Note: the PDK is modified. The flow below ran on IHP SG13G2 with a modified .lib file, in which the cells' delays, pin capacitances and power were randomly rescaled. The results are therefore not those of the original IHP SG13G2. The other PDK files (.lef, .gds, wire RC) are unchanged.

$ cat config.mk
export PLATFORM = ihp-sg13g2
export DESIGN_NAME = reorder_buffer
export DESIGN_NICKNAME = d
export VERILOG_FILES = /design/src/rtl/reorder_buffer.sv
export SDC_FILE = /design/constraint.sdc
export NUM_CORES = 1
export LEC_CHECK = 0
export ABC_AREA = 1
export ABC_CLOCK_PERIOD_IN_PS = 850
export BUFFER_PORTS_ARGS = -buffer_cell sg13g2_buf_2
export CAP_MARGIN = 40
export CORE_ASPECT_RATIO = 0.9
export CORE_MARGIN = 22
export CORE_UTILIZATION = 50
export DETAILED_ROUTE_END_ITERATION = 16
export LIB_FILES = /design/modified/sg13g2_stdcell_typ_1p20V_25C.lib
export PLACE_DENSITY_LB_ADDON = 0.12
export RECOVER_POWER = 25
export REMOVE_ABC_BUFFERS = 1
export SLEW_MARGIN = 0
export SYNTH_ARGS = -nofsm -noshare
export SYNTH_HDL_FRONTEND = slang
export SYNTH_SLANG_ARGS = --single-unit
$ cat constraint.sdc
create_clock -name clk -period 0.85 [get_ports clk]
set_input_delay 0.2125 -clock clk [delete_from_list [all_inputs] [get_ports clk]]
set_output_delay 0.2125 -clock clk [all_outputs]
set_load 0.02 [all_outputs]
$ cat src/rtl/reorder_buffer.sv
// In-order retirement queue: rename allocates entries, execution marks them done by
// tag, and done entries retire from the head in program order. Each retiring entry
// returns its old physical register to rename's free pool.
module reorder_buffer #(
    parameter int unsigned ROB_DEPTH    = 16,
    parameter int unsigned ROB_TAG_W    = 4,
    parameter int unsigned NUM_REG_LOG2 = 5
) (
    input  logic                    clk,
    input  logic                    rst,
    input  logic                    flush,
    input  logic                    alloc_valid,
    output logic                    alloc_ready,
    input  logic                    alloc_rd_valid,
    input  logic [NUM_REG_LOG2:0]   alloc_prd_old,
    input  logic [NUM_REG_LOG2:0]   alloc_prd_new,
    output logic [ROB_TAG_W-1:0]    alloc_tag,
    input  logic                    complete_valid,
    input  logic [ROB_TAG_W-1:0]    complete_tag,
    input  logic                    commit_stall,
    output logic                    commit_free,
    output logic [NUM_REG_LOG2:0]   prd_free,
    output logic                    retire_valid,
    output logic                    rob_empty
);

    localparam int unsigned PRD_W = NUM_REG_LOG2 + 1;
    localparam int unsigned CNT_W = ROB_TAG_W + 1;

    logic [ROB_DEPTH-1:0]             valid_q,    valid_d;
    logic [ROB_DEPTH-1:0]             done_q,     done_d;
    logic [ROB_DEPTH-1:0]             rd_valid_q, rd_valid_d;
    logic [ROB_DEPTH-1:0][PRD_W-1:0]  prd_old_q,  prd_old_d;
    logic [ROB_DEPTH-1:0][PRD_W-1:0]  prd_new_q,  prd_new_d;
    logic [ROB_TAG_W-1:0]             head_q,     head_d;
    logic [ROB_TAG_W-1:0]             tail_q,     tail_d;
    logic [CNT_W-1:0]                 count_q,    count_d;

    logic alloc_fire;
    logic complete_fire;

    // The new mapping is held per entry for rename-side recovery; retirement never reads it.
    logic unused_prd_new;
    assign unused_prd_new = ^prd_new_q;

    // Handshake and retirement outputs; full blocks allocation even if the head retires now.
    assign alloc_ready   = (count_q != CNT_W'(ROB_DEPTH));
    assign alloc_tag     = tail_q;
    assign rob_empty     = (count_q == CNT_W'(0));
    assign retire_valid  = valid_q[head_q] & done_q[head_q] & ~commit_stall & ~flush;
    assign commit_free   = retire_valid & rd_valid_q[head_q];
    assign prd_free      = commit_free ? prd_old_q[head_q] : PRD_W'(0);
    assign alloc_fire    = alloc_valid & alloc_ready & ~flush;
    assign complete_fire = complete_valid & ~flush & valid_q[complete_tag];

    // Next-state: complete, then retire, then allocate; flush overrides everything.
    always_comb begin
        valid_d    = valid_q;
        done_d     = done_q;
        rd_valid_d = rd_valid_q;
        prd_old_d  = prd_old_q;
        prd_new_d  = prd_new_q;
        head_d     = head_q;
        tail_d     = tail_q;
        count_d    = count_q;

        if (flush) begin
            valid_d = '0;
            done_d  = '0;
            head_d  = '0;
            tail_d  = '0;
            count_d = '0;
        end else begin
            if (complete_fire) begin
                done_d[complete_tag] = 1'b1;
            end
            if (retire_valid) begin
                valid_d[head_q] = 1'b0;
                done_d[head_q]  = 1'b0;
                head_d          = head_q + ROB_TAG_W'(1);
            end
            if (alloc_fire) begin
                valid_d[tail_q]    = 1'b1;
                done_d[tail_q]     = 1'b0;
                rd_valid_d[tail_q] = alloc_rd_valid;
                prd_old_d[tail_q]  = alloc_prd_old;
                prd_new_d[tail_q]  = alloc_prd_new;
                tail_d             = tail_q + ROB_TAG_W'(1);
            end
            case ({alloc_fire, retire_valid})
                2'b10:   count_d = count_q + CNT_W'(1);
                2'b01:   count_d = count_q - CNT_W'(1);
                default: count_d = count_q;
            endcase
        end
    end

    // State registers with asynchronous active-low reset.
    always_ff @(posedge clk or negedge rst) begin
        if (!rst) begin
            valid_q    <= '0;
            done_q     <= '0;
            rd_valid_q <= '0;
            prd_old_q  <= '0;
            prd_new_q  <= '0;
            head_q     <= '0;
            tail_q     <= '0;
            count_q    <= '0;
        end else begin
            valid_q    <= valid_d;
            done_q     <= done_d;
            rd_valid_q <= rd_valid_d;
            prd_old_q  <= prd_old_d;
            prd_new_q  <= prd_new_d;
            head_q     <= head_d;
            tail_q     <= tail_d;
            count_q    <= count_d;
        end
    end

endmodule
$ cat ihp-sg13g2_excerpts/config.mk
# Some lines of ihp-sg13g2/config.mk
# The design's config.mk overrides what is set with ?=.
export DONT_USE_CELLS += \
sg13g2_lgcp_1 \
sg13g2_sighold \
sg13g2_slgcp_1 \
sg13g2_dfrbp_2
export CORE_MARGIN ?= 17.5
export PLACE_DENSITY ?= 0.65
export MIN_ROUTING_LAYER    ?= Metal2
export MAX_ROUTING_LAYER    ?= Metal5
$ cat ihp-sg13g2_excerpts/tech.lef
# Some lines of ihp-sg13g2/lef/sg13g2_tech.lef
LAYER Metal1
  TYPE ROUTING ;
  DIRECTION HORIZONTAL ;
  PITCH 0.42 ;
  WIDTH 0.16 ;
END Metal1
LAYER Metal2
  TYPE ROUTING ;
  DIRECTION VERTICAL ;
  PITCH 0.48 ;
  WIDTH 0.20 ;
END Metal2
LAYER Metal3
  TYPE ROUTING ;
  DIRECTION HORIZONTAL ;
  PITCH 0.42 ;
  WIDTH 0.20 ;
END Metal3
LAYER Metal4
  TYPE ROUTING ;
  DIRECTION VERTICAL ;
  PITCH 0.48 ;
  WIDTH 0.20 ;
END Metal4
LAYER Metal5
  TYPE ROUTING ;
  DIRECTION HORIZONTAL ;
  PITCH 0.42 ;
  WIDTH 0.20 ;
END Metal5
# Some lines of ihp-sg13g2/lef/sg13g2_stdcell.lef
SITE CoreSite
  CLASS CORE ;
  SIZE 0.48 BY 3.78 ;
END CoreSite
$ cat ihp-sg13g2_excerpts/setRC.tcl
# Some lines of ihp-sg13g2/setRC.tcl
# kohm/um and pF/um, for estimates until the routed wires are extracted.
set_layer_rc -layer Metal2 -resistance 2.53519E-03 -capacitance 1.69121E-04
set_layer_rc -layer Metal3 -resistance 1.54329E-03 -capacitance 1.82832E-04
set_layer_rc -layer Metal4 -resistance 6.31424E-04 -capacitance 1.66454E-04
set_layer_rc -layer Metal5 -resistance 6.84051E-04 -capacitance 8.57431E-05
set_wire_rc -signal -resistance 2.07259E-03 -capacitance 1.73072E-04
set_wire_rc -clock -resistance 2.48603E-03 -capacitance 1.44812E-04
$ cat ihp-sg13g2_excerpts/modified/cells.lib
/* modified .lib: these are not the original PDK's values */
/* An excerpt, not the whole library; the values are the modified ones that the flow read. Cells:
   for some kinds of gate, the type with the most instances after synthesis (run 1). Some cells of
   the worst setup path after layout (run 1) are included. Delay tables are given for some arcs of
   that path, cut to the rows and columns near its slews and loads. The other tables are samples,
   cut to their first index points. Other cells, attributes and tables are omitted. */
/* /design/modified/sg13g2_stdcell_typ_1p20V_25C.lib (modified) */
library (sg13g2_stdcell_typ_1p20V_25C) {
  delay_model : table_lookup;
  capacitive_load_unit (1,pf);
  leakage_power_unit : "1pW";
  time_unit : "1ns";
  voltage_unit : "1V";
  input_threshold_pct_fall : 50;
  input_threshold_pct_rise : 50;
  nom_voltage : 1.2;
  output_threshold_pct_fall : 50;
  output_threshold_pct_rise : 50;
  slew_lower_threshold_pct_fall : 20;
  slew_lower_threshold_pct_rise : 20;
  slew_upper_threshold_pct_fall : 80;
  slew_upper_threshold_pct_rise : 80;
  power_lut_template (POWER_7x7ds1) {
    variable_1 : input_transition_time;
    variable_2 : total_output_net_capacitance;
  }
  lu_table_template (TIMING_DELAY_7x7ds1) {
    variable_1 : input_net_transition;
    variable_2 : total_output_net_capacitance;
  }
  power_lut_template (passive_POWER_7x1ds1) {
    variable_1 : input_transition_time;
  }
  cell (sg13g2_a21oi_2) {
    area : 14.5152;
    pin (Y) {
      direction : "output";
      function : "!((A1*A2)+B1)";
      timing () {
        related_pin : "A1";
        timing_sense : negative_unate;
        timing_type : combinational;
        cell_rise (TIMING_DELAY_7x7ds1) {
          index_1 ("0.0186, 0.0966");
          index_2 ("0.001, 0.0468, 0.078");
          values ( \
            "0.0290287, 0.121394, 0.182921", \
            "0.0457626, 0.143407, 0.205248" \
          );
        }
      }
    }
    pin (A1) {
      direction : "input";
      capacitance : 0.00453417;
      rise_capacitance : 0.00449133;
      fall_capacitance : 0.00457701;
    }
    pin (A2) {
      direction : "input";
      capacitance : 0.00474262;
      rise_capacitance : 0.00481366;
      fall_capacitance : 0.00467158;
    }
    pin (B1) {
      direction : "input";
      capacitance : 0.00439929;
      rise_capacitance : 0.00450969;
      fall_capacitance : 0.00428888;
    }
  }
  cell (sg13g2_a22oi_1) {
    area : 10.8486;
    cell_leakage_power : 101.371;
    pin (Y) {
      direction : "output";
      function : "!((A1*A2)+(B1*B2))";
      internal_power () {
        related_pin : "B2";
        rise_power (POWER_7x7ds1) {
          index_1 ("0.0186, 0.0966, 0.174");
          index_2 ("0.001, 0.0234");
          values ( \
            "0.00222541, 0.00243555", \
            "0.00199767, 0.00224109", \
            "0.00204274, 0.0022244" \
          );
        }
      }
    }
    pin (A1) {
      direction : "input";
      capacitance : 0.00242082;
      rise_capacitance : 0.00240284;
      fall_capacitance : 0.00243879;
    }
    pin (A2) {
      direction : "input";
      capacitance : 0.00241464;
      rise_capacitance : 0.00245471;
      fall_capacitance : 0.00237458;
    }
    pin (B1) {
      direction : "input";
      capacitance : 0.00236954;
      rise_capacitance : 0.00247654;
      fall_capacitance : 0.00226255;
    }
    pin (B2) {
      direction : "input";
      capacitance : 0.002352;
      rise_capacitance : 0.00240146;
      fall_capacitance : 0.00230256;
    }
  }
  cell (sg13g2_buf_1) {
    area : 7.2576;
    cell_leakage_power : 63.9839;
    pin (X) {
      direction : "output";
      function : "A";
    }
    pin (A) {
      direction : "input";
      capacitance : 0.00187861;
      rise_capacitance : 0.00190297;
      fall_capacitance : 0.00185426;
    }
  }
  cell (sg13g2_buf_2) {
    area : 9.072;
    pin (X) {
      direction : "output";
      function : "A";
      timing () {
        related_pin : "A";
        timing_sense : positive_unate;
        timing_type : combinational;
        cell_rise (TIMING_DELAY_7x7ds1) {
          index_1 ("0.0186, 0.0966");
          index_2 ("0.001, 0.0468");
          values ( \
            "0.0274735, 0.061839", \
            "0.0458191, 0.0807143" \
          );
        }
      }
    }
    pin (A) {
      direction : "input";
      capacitance : 0.00217399;
      rise_capacitance : 0.00221029;
      fall_capacitance : 0.00213768;
    }
  }
  cell (sg13g2_dfrbpq_1) {
    area : 48.9888;
    cell_leakage_power : 602.409;
    pin (Q) {
      direction : "output";
      function : "IQ";
    }
    pin (CLK) {
      direction : "input";
      capacitance : 0.00235423;
      rise_capacitance : 0.00252395;
      fall_capacitance : 0.00215622;
      internal_power () {
        rise_power (passive_POWER_7x1ds1) {
          index_1 ("0.0186, 0.0966");
          values ( \
            "0.00729089, 0.00703593" \
          );
        }
      }
    }
    pin (D) {
      direction : "input";
      capacitance : 0.00120668;
      rise_capacitance : 0.0011981;
      fall_capacitance : 0.00121526;
    }
    pin (RESET_B) {
      direction : "input";
      capacitance : 0.00432366;
      rise_capacitance : 0.0043321;
      fall_capacitance : 0.00431662;
    }
    ff (IQ,IQN) {
      clear : "RESET_B'";
      clocked_on : "CLK";
      next_state : "D";
    }
  }
  cell (sg13g2_dfrbpq_2) {
    area : 50.8032;
    pin (Q) {
      direction : "output";
      function : "IQ";
      timing () {
        related_pin : "CLK";
        timing_sense : non_unate;
        timing_type : rising_edge;
        cell_rise (TIMING_DELAY_7x7ds1) {
          index_1 ("0.0186, 0.0966");
          index_2 ("0.001, 0.0468");
          values ( \
            "0.0820647, 0.11723", \
            "0.100464, 0.135625" \
          );
        }
      }
    }
    pin (CLK) {
      direction : "input";
      capacitance : 0.0023622;
      rise_capacitance : 0.00253221;
      fall_capacitance : 0.00216385;
    }
    pin (D) {
      direction : "input";
      capacitance : 0.00120979;
      rise_capacitance : 0.00120133;
      fall_capacitance : 0.00121825;
    }
    pin (RESET_B) {
      direction : "input";
      capacitance : 0.00436111;
      rise_capacitance : 0.00436992;
      fall_capacitance : 0.00435378;
    }
    ff (IQ,IQN) {
      clear : "RESET_B'";
      clocked_on : "CLK";
      next_state : "D";
    }
  }
  cell (sg13g2_inv_1) {
    area : 5.4432;
    cell_leakage_power : 34.6518;
    pin (Y) {
      direction : "output";
      function : "!(A)";
    }
    pin (A) {
      direction : "input";
      capacitance : 0.00309685;
      rise_capacitance : 0.00315274;
      fall_capacitance : 0.00304097;
    }
  }
  cell (sg13g2_inv_16) {
    area : 34.4736;
    pin (Y) {
      direction : "output";
      function : "!(A)";
      timing () {
        related_pin : "A";
        timing_sense : negative_unate;
        timing_type : combinational;
        cell_fall (TIMING_DELAY_7x7ds1) {
          index_1 ("0.0186, 0.0966, 0.174");
          index_2 ("0.001, 0.3744");
          values ( \
            "0.0147517, 0.0591532", \
            "0.0270157, 0.0945142", \
            "0.0332969, 0.121076" \
          );
        }
      }
    }
    pin (A) {
      direction : "input";
      capacitance : 0.0470238;
      rise_capacitance : 0.0478597;
      fall_capacitance : 0.0461879;
    }
  }
  cell (sg13g2_mux2_1) {
    area : 18.144;
    cell_leakage_power : 147.803;
    pin (X) {
      direction : "output";
      function : "(!S*A0)+(S*A1)";
      timing () {
        related_pin : "A0";
        timing_sense : positive_unate;
        timing_type : combinational;
        cell_rise (TIMING_DELAY_7x7ds1) {
          index_1 ("0.0186, 0.0966, 0.174");
          index_2 ("0.001, 0.0234, 0.039");
          values ( \
            "0.0466575, 0.0883638, 0.114579", \
            "0.0676308, 0.109534, 0.135806", \
            "0.081903, 0.124333, 0.15069" \
          );
        }
      }
      internal_power () {
        related_pin : "S";
        rise_power (POWER_7x7ds1) {
          index_1 ("0.0186, 0.0966");
          index_2 ("0.001, 0.0234, 0.039");
          values ( \
            "0.0100752, 0.0104977, 0.0105282", \
            "0.00997383, 0.0103749, 0.0104397" \
          );
        }
      }
    }
    pin (A0) {
      direction : "input";
      capacitance : 0.00297519;
      rise_capacitance : 0.00302062;
      fall_capacitance : 0.00292975;
    }
    pin (A1) {
      direction : "input";
      capacitance : 0.00308653;
      rise_capacitance : 0.00313178;
      fall_capacitance : 0.00304128;
    }
    pin (S) {
      direction : "input";
      capacitance : 0.00540383;
      rise_capacitance : 0.00545335;
      fall_capacitance : 0.00535431;
    }
  }
  cell (sg13g2_nand2_1) {
    area : 7.2576;
    cell_leakage_power : 84.4954;
    pin (Y) {
      direction : "output";
      function : "!(A*B)";
    }
    pin (A) {
      direction : "input";
      capacitance : 0.00303023;
      rise_capacitance : 0.00307402;
      fall_capacitance : 0.00298643;
    }
    pin (B) {
      direction : "input";
      capacitance : 0.00312703;
      rise_capacitance : 0.00325083;
      fall_capacitance : 0.00300321;
    }
  }
  cell (sg13g2_nand2_2) {
    area : 10.8864;
    pin (Y) {
      direction : "output";
      function : "!(A*B)";
      timing () {
        related_pin : "B";
        timing_sense : negative_unate;
        timing_type : combinational;
        cell_fall (TIMING_DELAY_7x7ds1) {
          index_1 ("0.0186, 0.0966, 0.174");
          index_2 ("0.001, 0.0468");
          values ( \
            "0.0285088, 0.113207", \
            "0.0487522, 0.14463", \
            "0.0601174, 0.171448" \
          );
        }
      }
    }
    pin (A) {
      direction : "input";
      capacitance : 0.0058712;
      rise_capacitance : 0.00596843;
      fall_capacitance : 0.00577398;
    }
    pin (B) {
      direction : "input";
      capacitance : 0.00599879;
      rise_capacitance : 0.00624993;
      fall_capacitance : 0.00574765;
    }
  }
  cell (sg13g2_nor2_1) {
    area : 7.2576;
    cell_leakage_power : 73.8019;
    pin (Y) {
      direction : "output";
      function : "!(A+B)";
    }
    pin (A) {
      direction : "input";
      capacitance : 0.0026758;
      rise_capacitance : 0.00265072;
      fall_capacitance : 0.00270088;
    }
    pin (B) {
      direction : "input";
      capacitance : 0.00256877;
      rise_capacitance : 0.00263364;
      fall_capacitance : 0.0025039;
    }
  }
  cell (sg13g2_nor2_2) {
    area : 10.8864;
    pin (Y) {
      direction : "output";
      function : "!(A+B)";
      timing () {
        related_pin : "A";
        timing_sense : negative_unate;
        timing_type : combinational;
        cell_fall (TIMING_DELAY_7x7ds1) {
          index_1 ("0.0186, 0.0966");
          index_2 ("0.001, 0.0234");
          values ( \
            "0.0170243, 0.0365882", \
            "0.0352007, 0.0662155" \
          );
        }
      }
    }
    pin (A) {
      direction : "input";
      capacitance : 0.00510692;
      rise_capacitance : 0.00506669;
      fall_capacitance : 0.00514716;
    }
    pin (B) {
      direction : "input";
      capacitance : 0.0049318;
      rise_capacitance : 0.00506099;
      fall_capacitance : 0.00480261;
    }
  }
  cell (sg13g2_o21ai_1) {
    area : 9.072;
    cell_leakage_power : 108.91;
    pin (Y) {
      direction : "output";
      function : "!((A1+A2)*B1)";
      timing () {
        related_pin : "A1";
        timing_sense : negative_unate;
        timing_type : combinational;
        cell_rise (TIMING_DELAY_7x7ds1) {
          index_1 ("0.0186, 0.0966");
          index_2 ("0.001, 0.0234, 0.039");
          values ( \
            "0.0441154, 0.147594, 0.218449", \
            "0.0629299, 0.168981, 0.240024" \
          );
        }
      }
    }
    pin (A1) {
      direction : "input";
      capacitance : 0.00333783;
      rise_capacitance : 0.00342954;
      fall_capacitance : 0.00324613;
    }
    pin (A2) {
      direction : "input";
      capacitance : 0.00330719;
      rise_capacitance : 0.00349226;
      fall_capacitance : 0.00312212;
    }
    pin (B1) {
      direction : "input";
      capacitance : 0.00317753;
      rise_capacitance : 0.00326662;
      fall_capacitance : 0.00308844;
    }
  }
  cell (sg13g2_xnor2_1) {
    area : 14.5152;
    cell_leakage_power : 126.599;
    pin (Y) {
      direction : "output";
      function : "!(A^B)";
      timing () {
        related_pin : "A";
        timing_sense : non_unate;
        timing_type : combinational;
        cell_rise (TIMING_DELAY_7x7ds1) {
          index_1 ("0.0186, 0.0966, 0.174");
          index_2 ("0.001, 0.0234");
          values ( \
            "0.0369893, 0.126762", \
            "0.0557177, 0.148636", \
            "0.0673521, 0.16753" \
          );
        }
      }
    }
    pin (A) {
      direction : "input";
      capacitance : 0.00601532;
      rise_capacitance : 0.00605083;
      fall_capacitance : 0.0059798;
    }
    pin (B) {
      direction : "input";
      capacitance : 0.00544449;
      rise_capacitance : 0.00546728;
      fall_capacitance : 0.0054217;
    }
  }
}
Results with the modified .lib:
# == Word level (Yosys, flattened, before mapping) ==
# Cells that the tools add are included.
# word_totals
output_inout_bits,14
regBits,157
inputBits,23
elab_cells,97
# op_classes
eq_ne,3
reduce_logical,8
n_mux,37
n_addsub,4
n_lt_le_gt_ge,6
n_bitwise,17
# op_table
cell,n
2-to-1 mux 16 bit,10
bitwise mux 96 bit,1
AND 16 bit,3
NOT 16 bit,2
OR 16 bit,2
binary-select mux 6 bit (select 4 bit),1
demux 6 bit (select 4 bit),1
2-to-1 mux 6 bit,3
binary-select mux 1 bit (select 4 bit),4
bitwise mux 16 bit,1
2-to-1 mux 4 bit,4
less-than comparator 4 x 5 -> 1 bit (second input constant),3
demux 1 bit (select 4 bit),3
greater-or-equal comparator 4 x 1 -> 1 bit (second input constant),3
case mux 5 bit (2 select lines),1
adder 4 x 1 -> 4 bit (second input constant),2
AND 1 bit,8
2-to-1 mux 1 bit,7
adder 5 x 1 -> 5 bit (second input constant),1
zero test 5 bit,1
2-to-1 mux 5 bit,1
!= test 5 bit (second input constant),1
subtractor 5 x 1 -> 5 bit (second input constant),1
nonzero test 2 bit,2
other kinds (6),9

# == Logic depth before layout (Yosys ltp) ==
# Gate-level depths: netlist (run 1).
# depth
ltp_word,13
depth_mapped,17

# == Worst setup path after synthesis (run 1) ==
# Ideal clock, no wire load.
# synth_timing
path_kind,input port to output port
from,in flush
to,out prd_free[0]
path_stages,8
arrival_time_ps,791
required_time_ps,637
slack_ps,-154
cell_sequence,buf_1 > nor2_1 > inv_1 > a21oi_2 > nand2_2 > nor2_1 > inv_1 > nor2_1
# synth_via
elab_chain_cells,4
# synth_rtl
item,line_no,rtl
from (decl),11,"input logic flush,"
NOT 1 bit (no line),--,
AND 1 bit,50,assign retire_valid = valid_q[head_q] & done_q[head_q] & ~commit_stall & ~flush;
AND 1 bit,51,assign commit_free = retire_valid & rd_valid_q[head_q];
named net commit_free,21,"output logic commit_free,"
2-to-1 mux 6 bit,52,assign prd_free = commit_free ? prd_old_q[head_q] : PRD_W'(0);
to (decl),22,"output logic [NUM_REG_LOG2:0] prd_free,"
# The timed path passes the listed nets, and every way through them passes these cells.

# == Worst setup path in the final report (run 1) ==
# layout_timing
from,reg head_q[0]
to,out prd_free[2]
# layout_via
elab_chain_cells,7
# layout_rtl
item,line_no,rtl
from (decl),35,"logic [ROB_TAG_W-1:0] head_q, head_d;"
from (signal assigned),106,head_q <= '0;
from (signal assigned),115,head_q <= head_d;
binary-select mux 1 bit (select 4 bit),50,
2-to-1 mux 1 bit (implied by the code),50,
AND 1 bit (3 in a row),50,
AND 1 bit,51,
2-to-1 mux 6 bit (*),52,
# Mark *: on every way between the ends. The rest lies on a longest branch, timed or not. The select of a mux whose other input is x is not followed.

# == The excerpt's cells in the synthesized netlist (run 1) ==
# synth_cells_by_type
lib_cell,n,area_um2
dfrbpq_1,157,7691.2
mux2_1,112,2032.1
nor2_1,89,645.9
a22oi_1,76,824.5
inv_1,71,386.5
buf_1,45,326.6
o21ai_1,19,172.4
nand2_1,15,108.9
nor2_2,12,130.6
a21oi_2,8,116.1
nand2_2,8,87.1
buf_2,4,36.3
inv_16,1,34.5
xnor2_1,1,14.5
other types (15),135,1349.9
all cells,753,13957.1

# == Slew, load and delay along the final worst setup path (run 1) ==
# Extracted parasitics: loads include the wires, and delays are computed at the effective capacitance, not at the whole load.
# layout_launch
path_kind,flip-flop to output port
launch_clk_at_ns,0.1517
# layout_arcs
lib_cell,arc,edges,input_wire_delay_ns,in_slew_ns,fanout,output_load_pF,cell_delay_ns
dfrbpq_2,CLK -> Q,rise -> rise,0.0000,0.0117,2,0.0100,0.0873
buf_8,A -> X,rise -> rise,0.0001,0.0170,5,0.0695,0.0395
inv_16,A -> Y,rise -> fall,0.0013,0.0228,3,0.0267,0.0185
buf_1,A -> X,fall -> fall,0.0003,0.0104,1,0.0057,0.0298
nor2_2,B -> Y,fall -> rise,0.0000,0.0132,3,0.0146,0.0506
buf_2,A -> X,rise -> rise,0.0002,0.0536,5,0.0307,0.0578
buf_2,A -> X,rise -> rise,0.0008,0.0354,1,0.0058,0.0350
a22oi_1,B2 -> Y,rise -> fall,0.0001,0.0119,1,0.0087,0.0436
a21oi_2,A1 -> Y,fall -> rise,0.0001,0.0507,1,0.0066,0.0475
nor2_2,A -> Y,rise -> fall,0.0001,0.0420,1,0.0109,0.0326
nand2_2,B -> Y,fall -> rise,0.0001,0.0223,2,0.0126,0.0361
nand2_2,B -> Y,rise -> fall,0.0002,0.0322,2,0.0170,0.0621
nor2_2,B -> Y,fall -> rise,0.0004,0.0516,2,0.0108,0.0518
inv_2,A -> Y,rise -> fall,0.0001,0.0466,2,0.0212,0.0403
buf_8,A -> X,fall -> fall,0.0002,0.0331,5,0.0375,0.0402
nor2_2,B -> Y,fall -> rise,0.0010,0.0143,1,0.0067,0.0340
buf_2,A -> X,rise -> rise,0.0001,0.0324,1,0.0260,0.0493
# layout_capture
arrival_time_ns,0.9131
required_time_ns,0.6375
slack_ns,-0.2756

Results with the modified .lib:
==> results of run 1 <==
[logic make-up after synthesis]
family          Yosys count  synth area share, %
flops                   157                 55.1
mux                     112                 14.6
buf+inv                 131                 6.68
simple gates            178                 10.9
compound gates          173                 12.5
xor+xnor                  2                0.208
[power breakdown]
part           internal, uW  switching (uW)  total (uW)
Clock                  4450            2240        6690
Combinational           490             500         990
Sequential             7090             187        7270
[layout make-up]
| cell class | instances | share of cell area (%) |
|---|---|---|
| repair buffers | 307 | 15.1 |
| clock buffers | 52 | 8.40 |
| multi-input cells | 465 | 31.5 |
| inverters | 78 | 2.74 |
| flip-flops and latches | 157 | 42.2 |
[per-stage QoR]
step	setup slack, ps	std cells	power [uW]	area, um2	util (%)
2_1_floorplan	-398	700	7740	13500	-
3_3_place_gp	-166	944	8150	15400	56.6
3_5_place_dp	-219	944	8180	15400	56.6
4_1_cts	-262	1025	14900	17600	64.7
5_1_grt	-346	1059	15400	18200	67.0
6_report	-276	1059	15000	18200	67.0
[Yosys cell counts, drive strengths merged]
cell type	instances
buf	53
a22oi	76
mux2	112
nor2b	7
nand2	23
nor4	9
nand3	3
a21oi	78
inv	78
nor2	101
xnor2	1
nand2b	8
dfrbpq	157
o21ai	19
nor3	27
xor2	1
[what timing repair did]
action,CTS,global route
gates resized for setup,87,70
endpoints found under the setup margin,101,154
pin swaps,28,39
setup buffers,77,43
[sequential cells by signal (all words and copies together) (netlist names)]
name / cells
count_q: 5
prd_old_q: 96
valid_q: 16
rd_valid_q: 16
alloc_tag: 4
head_q: 4
done_q: 16
[critical path: stages (launching register included)]
cell      delay (ps)
dfrbpq_2          90
buf_8             40
inv_16            20
buf_1             30
nor2_2            50
buf_2             60
buf_2             30
a22oi_1           40
a21oi_2           50
nor2_2            30
nand2_2           40
nand2_2           60
nor2_2            50
inv_2             40
buf_8             40
nor2_2            30
buf_2             50
[worst paths after layout]
| check | startpoint | endpoint | cells past startpoint |
|---|---|---|---|
| setup reg to reg | head_q[0] | count_q[4] | 24 |
| min in group asynchronous | rst | alloc_tag[3] | 2 |
| max in group asynchronous | rst | prd_old_q[36] | 4 |
| hold / removal | done_q[6] | done_q[6] | 2 |
| hold reg to reg | done_q[6] | done_q[6] | 2 |
| setup / recovery | head_q[0] | prd_free[2] | 16 |
[metal layers]
layer | up-vias | wire [um]
Metal5 | - | 21
Metal1 | 3342 | -
Metal2 | 3177 | 16100
Metal4 | 8 | 2070
Metal3 | 282 | 14400
==> flow_metrics.env, run 1 <==
export IMPL_die_y_um=203
export IMPL_final_cell_mix="buf_1, dfrbpq_1, mux2_1, buf_2, a22oi_1"
export IMPL_antenna_left=0
export IMPL_netlist_area_um2=14000
export IMPL_grt_overflow_total=0
export IMPL_rsz0062_at_grt="true"
export IMPL_post_route_min_period_ps=1130
export IMPL_whs_ps=152
export IMPL_gr_usage_metal3_pct=15.6
export IMPL_required_ps=640
export IMPL_final_layout_size_suffix_gt1_share_pct=28.7
export IMPL_cts_tree="built"
export IMPL_drv_cap=0
export IMPL_wl_per_cell_um=30.7
export IMPL_synth_top_area_share_pct=55.1
export IMPL_cts_sinks=157
export IMPL_worstPathArrival_ps=910
export IMPL_status="finished, violations left"
export IMPL_dieWidth_um=220
export IMPL_skew_ps=5.18
export IMPL_clock_fmax_ghz=0.888
export IMPL_drc=0
export IMPL_violations="fanout limit, setup timing"
export IMPL_grt_pass1_vias=6972
export IMPL_vias=6809
export IMPL_fill_cells=1277
export IMPL_areaGrowthSynthToFinish_pct=30.6
export IMPL_yosys_warnings=1
export IMPL_clkTransAtPathRegs_ps=10
export IMPL_multi_input_area_um2=5740
export IMPL_register_area_um2=7700
export IMPL_fanout_violations=1
export IMPL_cts_inserted_buffers=49
export IMPL_fin_nets=1081
export IMPL_synth_cells=753
export IMPL_final_common_cell="buf_1"
export IMPL_hold_class="reg -> reg"
export IMPL_hold_viol=0
export IMPL_grt_usage_pct=9.50
export IMPL_p_leak_uw=0.517
export IMPL_grt_max_degree=17
export IMPL_worst_setup_path_type="reg -> out"
export IMPL_post_route_period_util_pct=132
export IMPL_start_util_pct=51.3
export IMPL_tapCellCount=0
export IMPL_path_max_fanout=5
export IMPL_grt_pass1_wl_mm=48.4
export IMPL_root_buffer="buf_8"
export IMPL_syn_avg_cell_area_um2=18.5
export IMPL_netlist_top_cells_area="dfrbpq_1, mux2_1, a22oi_1, nor2_1, a21oi_1"
export IMPL_antenna_found_initial=0
export IMPL_ys_seq_elements=157
export IMPL_clock_path_buffers=3
export IMPL_r2r_slack_ps=-240
export IMPL_drv_slew=0
export IMPL_synth_seq_area_share_pct=55.1
export IMPL_insertedDiodeCount=0
export IMPL_clk_latency_ps=150
export IMPL_busiest_layer="Metal2"
export IMPL_tightest_slew_ps=185
export IMPL_peakVddDrop_mv=14.5
export IMPL_io_buffers=30
export IMPL_die_area_um2=44600
export IMPL_max_slew_margin_pct=92.6
export IMPL_firstDrtPassIters=5
export IMPL_grt_use_metal2_pct=22.3
export IMPL_start_kind="flop"
export IMPL_rows=41
export IMPL_ioPinCount=37
export IMPL_cts_hold_buf=0
export IMPL_drt_iter0_drc=451
export IMPL_totalWireLength_mm=32.5
export IMPL_finalWorstSetupSlack_ps=-276
export IMPL_gp_congestion=0.524
export IMPL_p_per_area_nw_per_um2=820
export IMPL_h_tree_depth=5
export IMPL_cp_end_kind="primary output"
export IMPL_grt_use_metal4_pct=0.941
export IMPL_setup_viol=48
export IMPL_core_region_area_um2=27200
export IMPL_yosysTopAreaCell="dfrbpq_1"
export IMPL_vias_per_cell=6.43
export IMPL_ys_types=29
export IMPL_place_hpwl_mm=23.2
export IMPL_finalSetupTns_ps=-8700
Note: power is estimated with default switching activity, not from simulation.
==> inputs of run 2 (changes only) <==
CELL_PAD_IN_SITES_DETAIL_PLACEMENT = 0   (was not set)
CELL_PAD_IN_SITES_GLOBAL_PLACEMENT = 1   (was not set)
CORE_ASPECT_RATIO = 1.4   (was 0.9)
Results with the modified .lib:
==> flow_metrics.env, run 2 (same netlist as run 1, synthesis figures left out) <==
export IMPL_grt_usage_pct=9.49
export IMPL_firstDrtPassIters=7
export IMPL_r2r_slack_ps=-170
export IMPL_switching_share_pct=19.8
export IMPL_worstHoldPathCells=2
export IMPL_final_cell_mix="dfrbpq_1, buf_1, mux2_1, buf_2, a22oi_1"
export IMPL_areaGrowthSynthToFinish_pct=27.5
export IMPL_clk_latency_ps=160
export IMPL_status="finished, violations left"
export IMPL_drt_iter0_drc=393
export IMPL_peakVddDrop_mv=16.6
export IMPL_start_kind="flop"
export IMPL_grt_pass1_wl_mm=47.8
export IMPL_grt_max_degree=17
export IMPL_rows=52
export IMPL_post_route_min_period_ps=1100
export IMPL_r2r_cells=20
export IMPL_fin_nets=1038
export IMPL_h_tree_depth=5
export IMPL_clkPwrFrac_pct=44.9
export IMPL_finalNonFillerCells=1016
export IMPL_path_max_fanout=6
export IMPL_drv_slew=0
export IMPL_power_internal_uw=12000
export IMPL_crit_start="head_q[0]"
export IMPL_skew_ps=19.5
export IMPL_cts_sinks=157
export IMPL_drv_cap=0
export IMPL_gp_congestion=0.505
export IMPL_violations="fanout limit, setup timing"
export IMPL_clock_fmax_ghz=0.907
export IMPL_reg2reg_to="count_q[4]"
export IMPL_tightest_slew_ps=156
export IMPL_power_net_switching_uw=2980
export IMPL_die_area_um2=44800
export IMPL_crit_path_top_delay_cell="dfrbpq_2"
export IMPL_hold_class="reg -> reg"
export IMPL_largest_reg_flops=96
export IMPL_pre_cts_slack_ps=-190
export IMPL_regToRegStartpoint="head_q[0]"
export IMPL_max_slew_margin_pct=93.8
export IMPL_tapCellCount=0
export IMPL_start_util_pct=50.3
export IMPL_drc=0
export IMPL_fanout_violations=1
export IMPL_die_y_um=242
export IMPL_vias_per_cell=6.48
export IMPL_ioPinCount=37
export IMPL_insertedDiodeCount=0
export IMPL_dieWidth_um=185
export IMPL_required_ps=640
export IMPL_crit_chain="buf_8 > inv_16 > buf_16 > nand2_2 > buf_2 > nor2b_2 > nor2_1 > a21oi_2 > nor2_2 > a21oi_2 > nand2_2 > nor2_2 > inv_2 > buf_8 > nor2_2 > buf_2"
export IMPL_path_buf_inv=7
export IMPL_cts_hold_buf=0
export IMPL_regMostFlops="prd_old_q"
export IMPL_totalWireLength_mm=31.6
export IMPL_totalPowerFinal_uw=15000
export IMPL_combPwrFrac_pct=6.6
export IMPL_p_per_area_nw_per_um2=842
export IMPL_min_from="done_q[0]"
export IMPL_cp_end_kind="primary output"
export IMPL_antenna_left=0
export IMPL_antenna_found_initial=0
export IMPL_io_buffers=30
export IMPL_power_frac_seq_pct=48.5
export IMPL_finalWorstSetupSlack_ps=-253
export IMPL_placed_cells=933
export IMPL_fill_cells=1398
export IMPL_crit_top_cell="nor2_2"
export IMPL_vias=6583
export IMPL_p_leak_uw=0.545
export IMPL_clock_path_buffers=3
export IMPL_worstPathArrival_ps=890
export IMPL_root_buffer="buf_8"
export IMPL_wl_per_cell_um=31.1
export IMPL_cts_inserted_buffers=49
export IMPL_place_hpwl_mm=23.0
export IMPL_final_layout_size_suffix_gt1_share_pct=28.8
export IMPL_final_common_cell="dfrbpq_1"
export IMPL_hold_path_end="done_q[0]"
export IMPL_crit_family="simple AND/OR/NAND/NOR gates"
export IMPL_setup_viol=48
export IMPL_clkTransAtPathRegs_ps=10
export IMPL_worst_setup_path_type="reg -> out"
export IMPL_cp_slowest_stage_delay_ps=90
export IMPL_core_region_area_um2=27700
export IMPL_post_route_period_util_pct=130
export IMPL_rsz0062_at_grt="true"
export IMPL_grt_overflow_total=0
export IMPL_hold_viol=0
export IMPL_grt_pass1_vias=6733
export IMPL_cts_tree="built"
[run 2: area by class of cell]
| cell class | count | area [um2] | area share, % |
|---|---|---|---|
| Timing Repair Buffer | 264 | 2350 | 13.2 |
| Inverter | 78 | 490 | 2.75 |
| Sequential cell | 157 | 7700 | 43.2 |
| Clock buffer | 52 | 1530 | 8.60 |
| Multi-Input combinational cell | 465 | 5740 | 32.2 |
[run 2: stage by stage]
| step | hold slack [ps] | instance area, um2 | utilization (%) | setup TNS [ps] |
|---|---|---|---|---|
| 2_1_floorplan | 134 | 13500 | - | -7570 |
| 6_report | 149 | 17800 | 64.2 | -4830 |
| 5_1_grt | 135 | 17800 | 64.2 | -9960 |
| 3_3_place_gp | 143 | 15400 | 55.3 | -6160 |
| 3_5_place_dp | 142 | 15400 | 55.3 | -6850 |
| 4_1_cts | 143 | 17300 | 62.2 | -4060 |
[run 2: timing repair]
item,CTS,global route
endpoints found under the setup margin,62,105
gates resized for setup,53,78
pin swaps,11,28
cloned,0,0
setup buffers,16,21
[run 2: worst max path at each step]
stage	end	depth (start not counted)
floorplan	prd_free[0]	10
global placement	done_q[3]	14
detailed placement	done_q[3]	14
CTS	prd_free[1]	16
global route	prd_free[4]	16
finish	prd_free[4]	16
[run 2: routing by layer]
metal,global-route usage (%),routed length [um],vias to the layer above
Metal3,13.6,12600,223
Metal4,0.211,1750,2
Metal5,0,12,-
Metal2,25.5,17300,3108
Metal1,-,-,3250
[run 2: power groups by stage]
stage	logic, uW	registers [uW]	clock network, uW
6_report	991	7270	6730
5_1_grt	1090	7320	7100
4_1_cts	960	7280	6750
3_5_place_dp	926	7300	0
3_3_place_gp	904	7280	0
2_1_floorplan	508	7230	0
[run 2: worst register-to-register path, stage delays in order (launching register included)]
cell	delay (ps)
dfrbpq_2	90
buf_8	40
inv_16	20
buf_1	30
nor2_2	20
buf_2	40
a22oi_1	60
a21oi_2	50
nor2_2	70
nand2_2	70
buf_1	40
buf_1	30
nand3_1	30
buf_2	50
buf_2	40
nor2_2	20
a21oi_2	50
buf_1	40
nor3_2	20
nor3_1	90
nor3_2	40
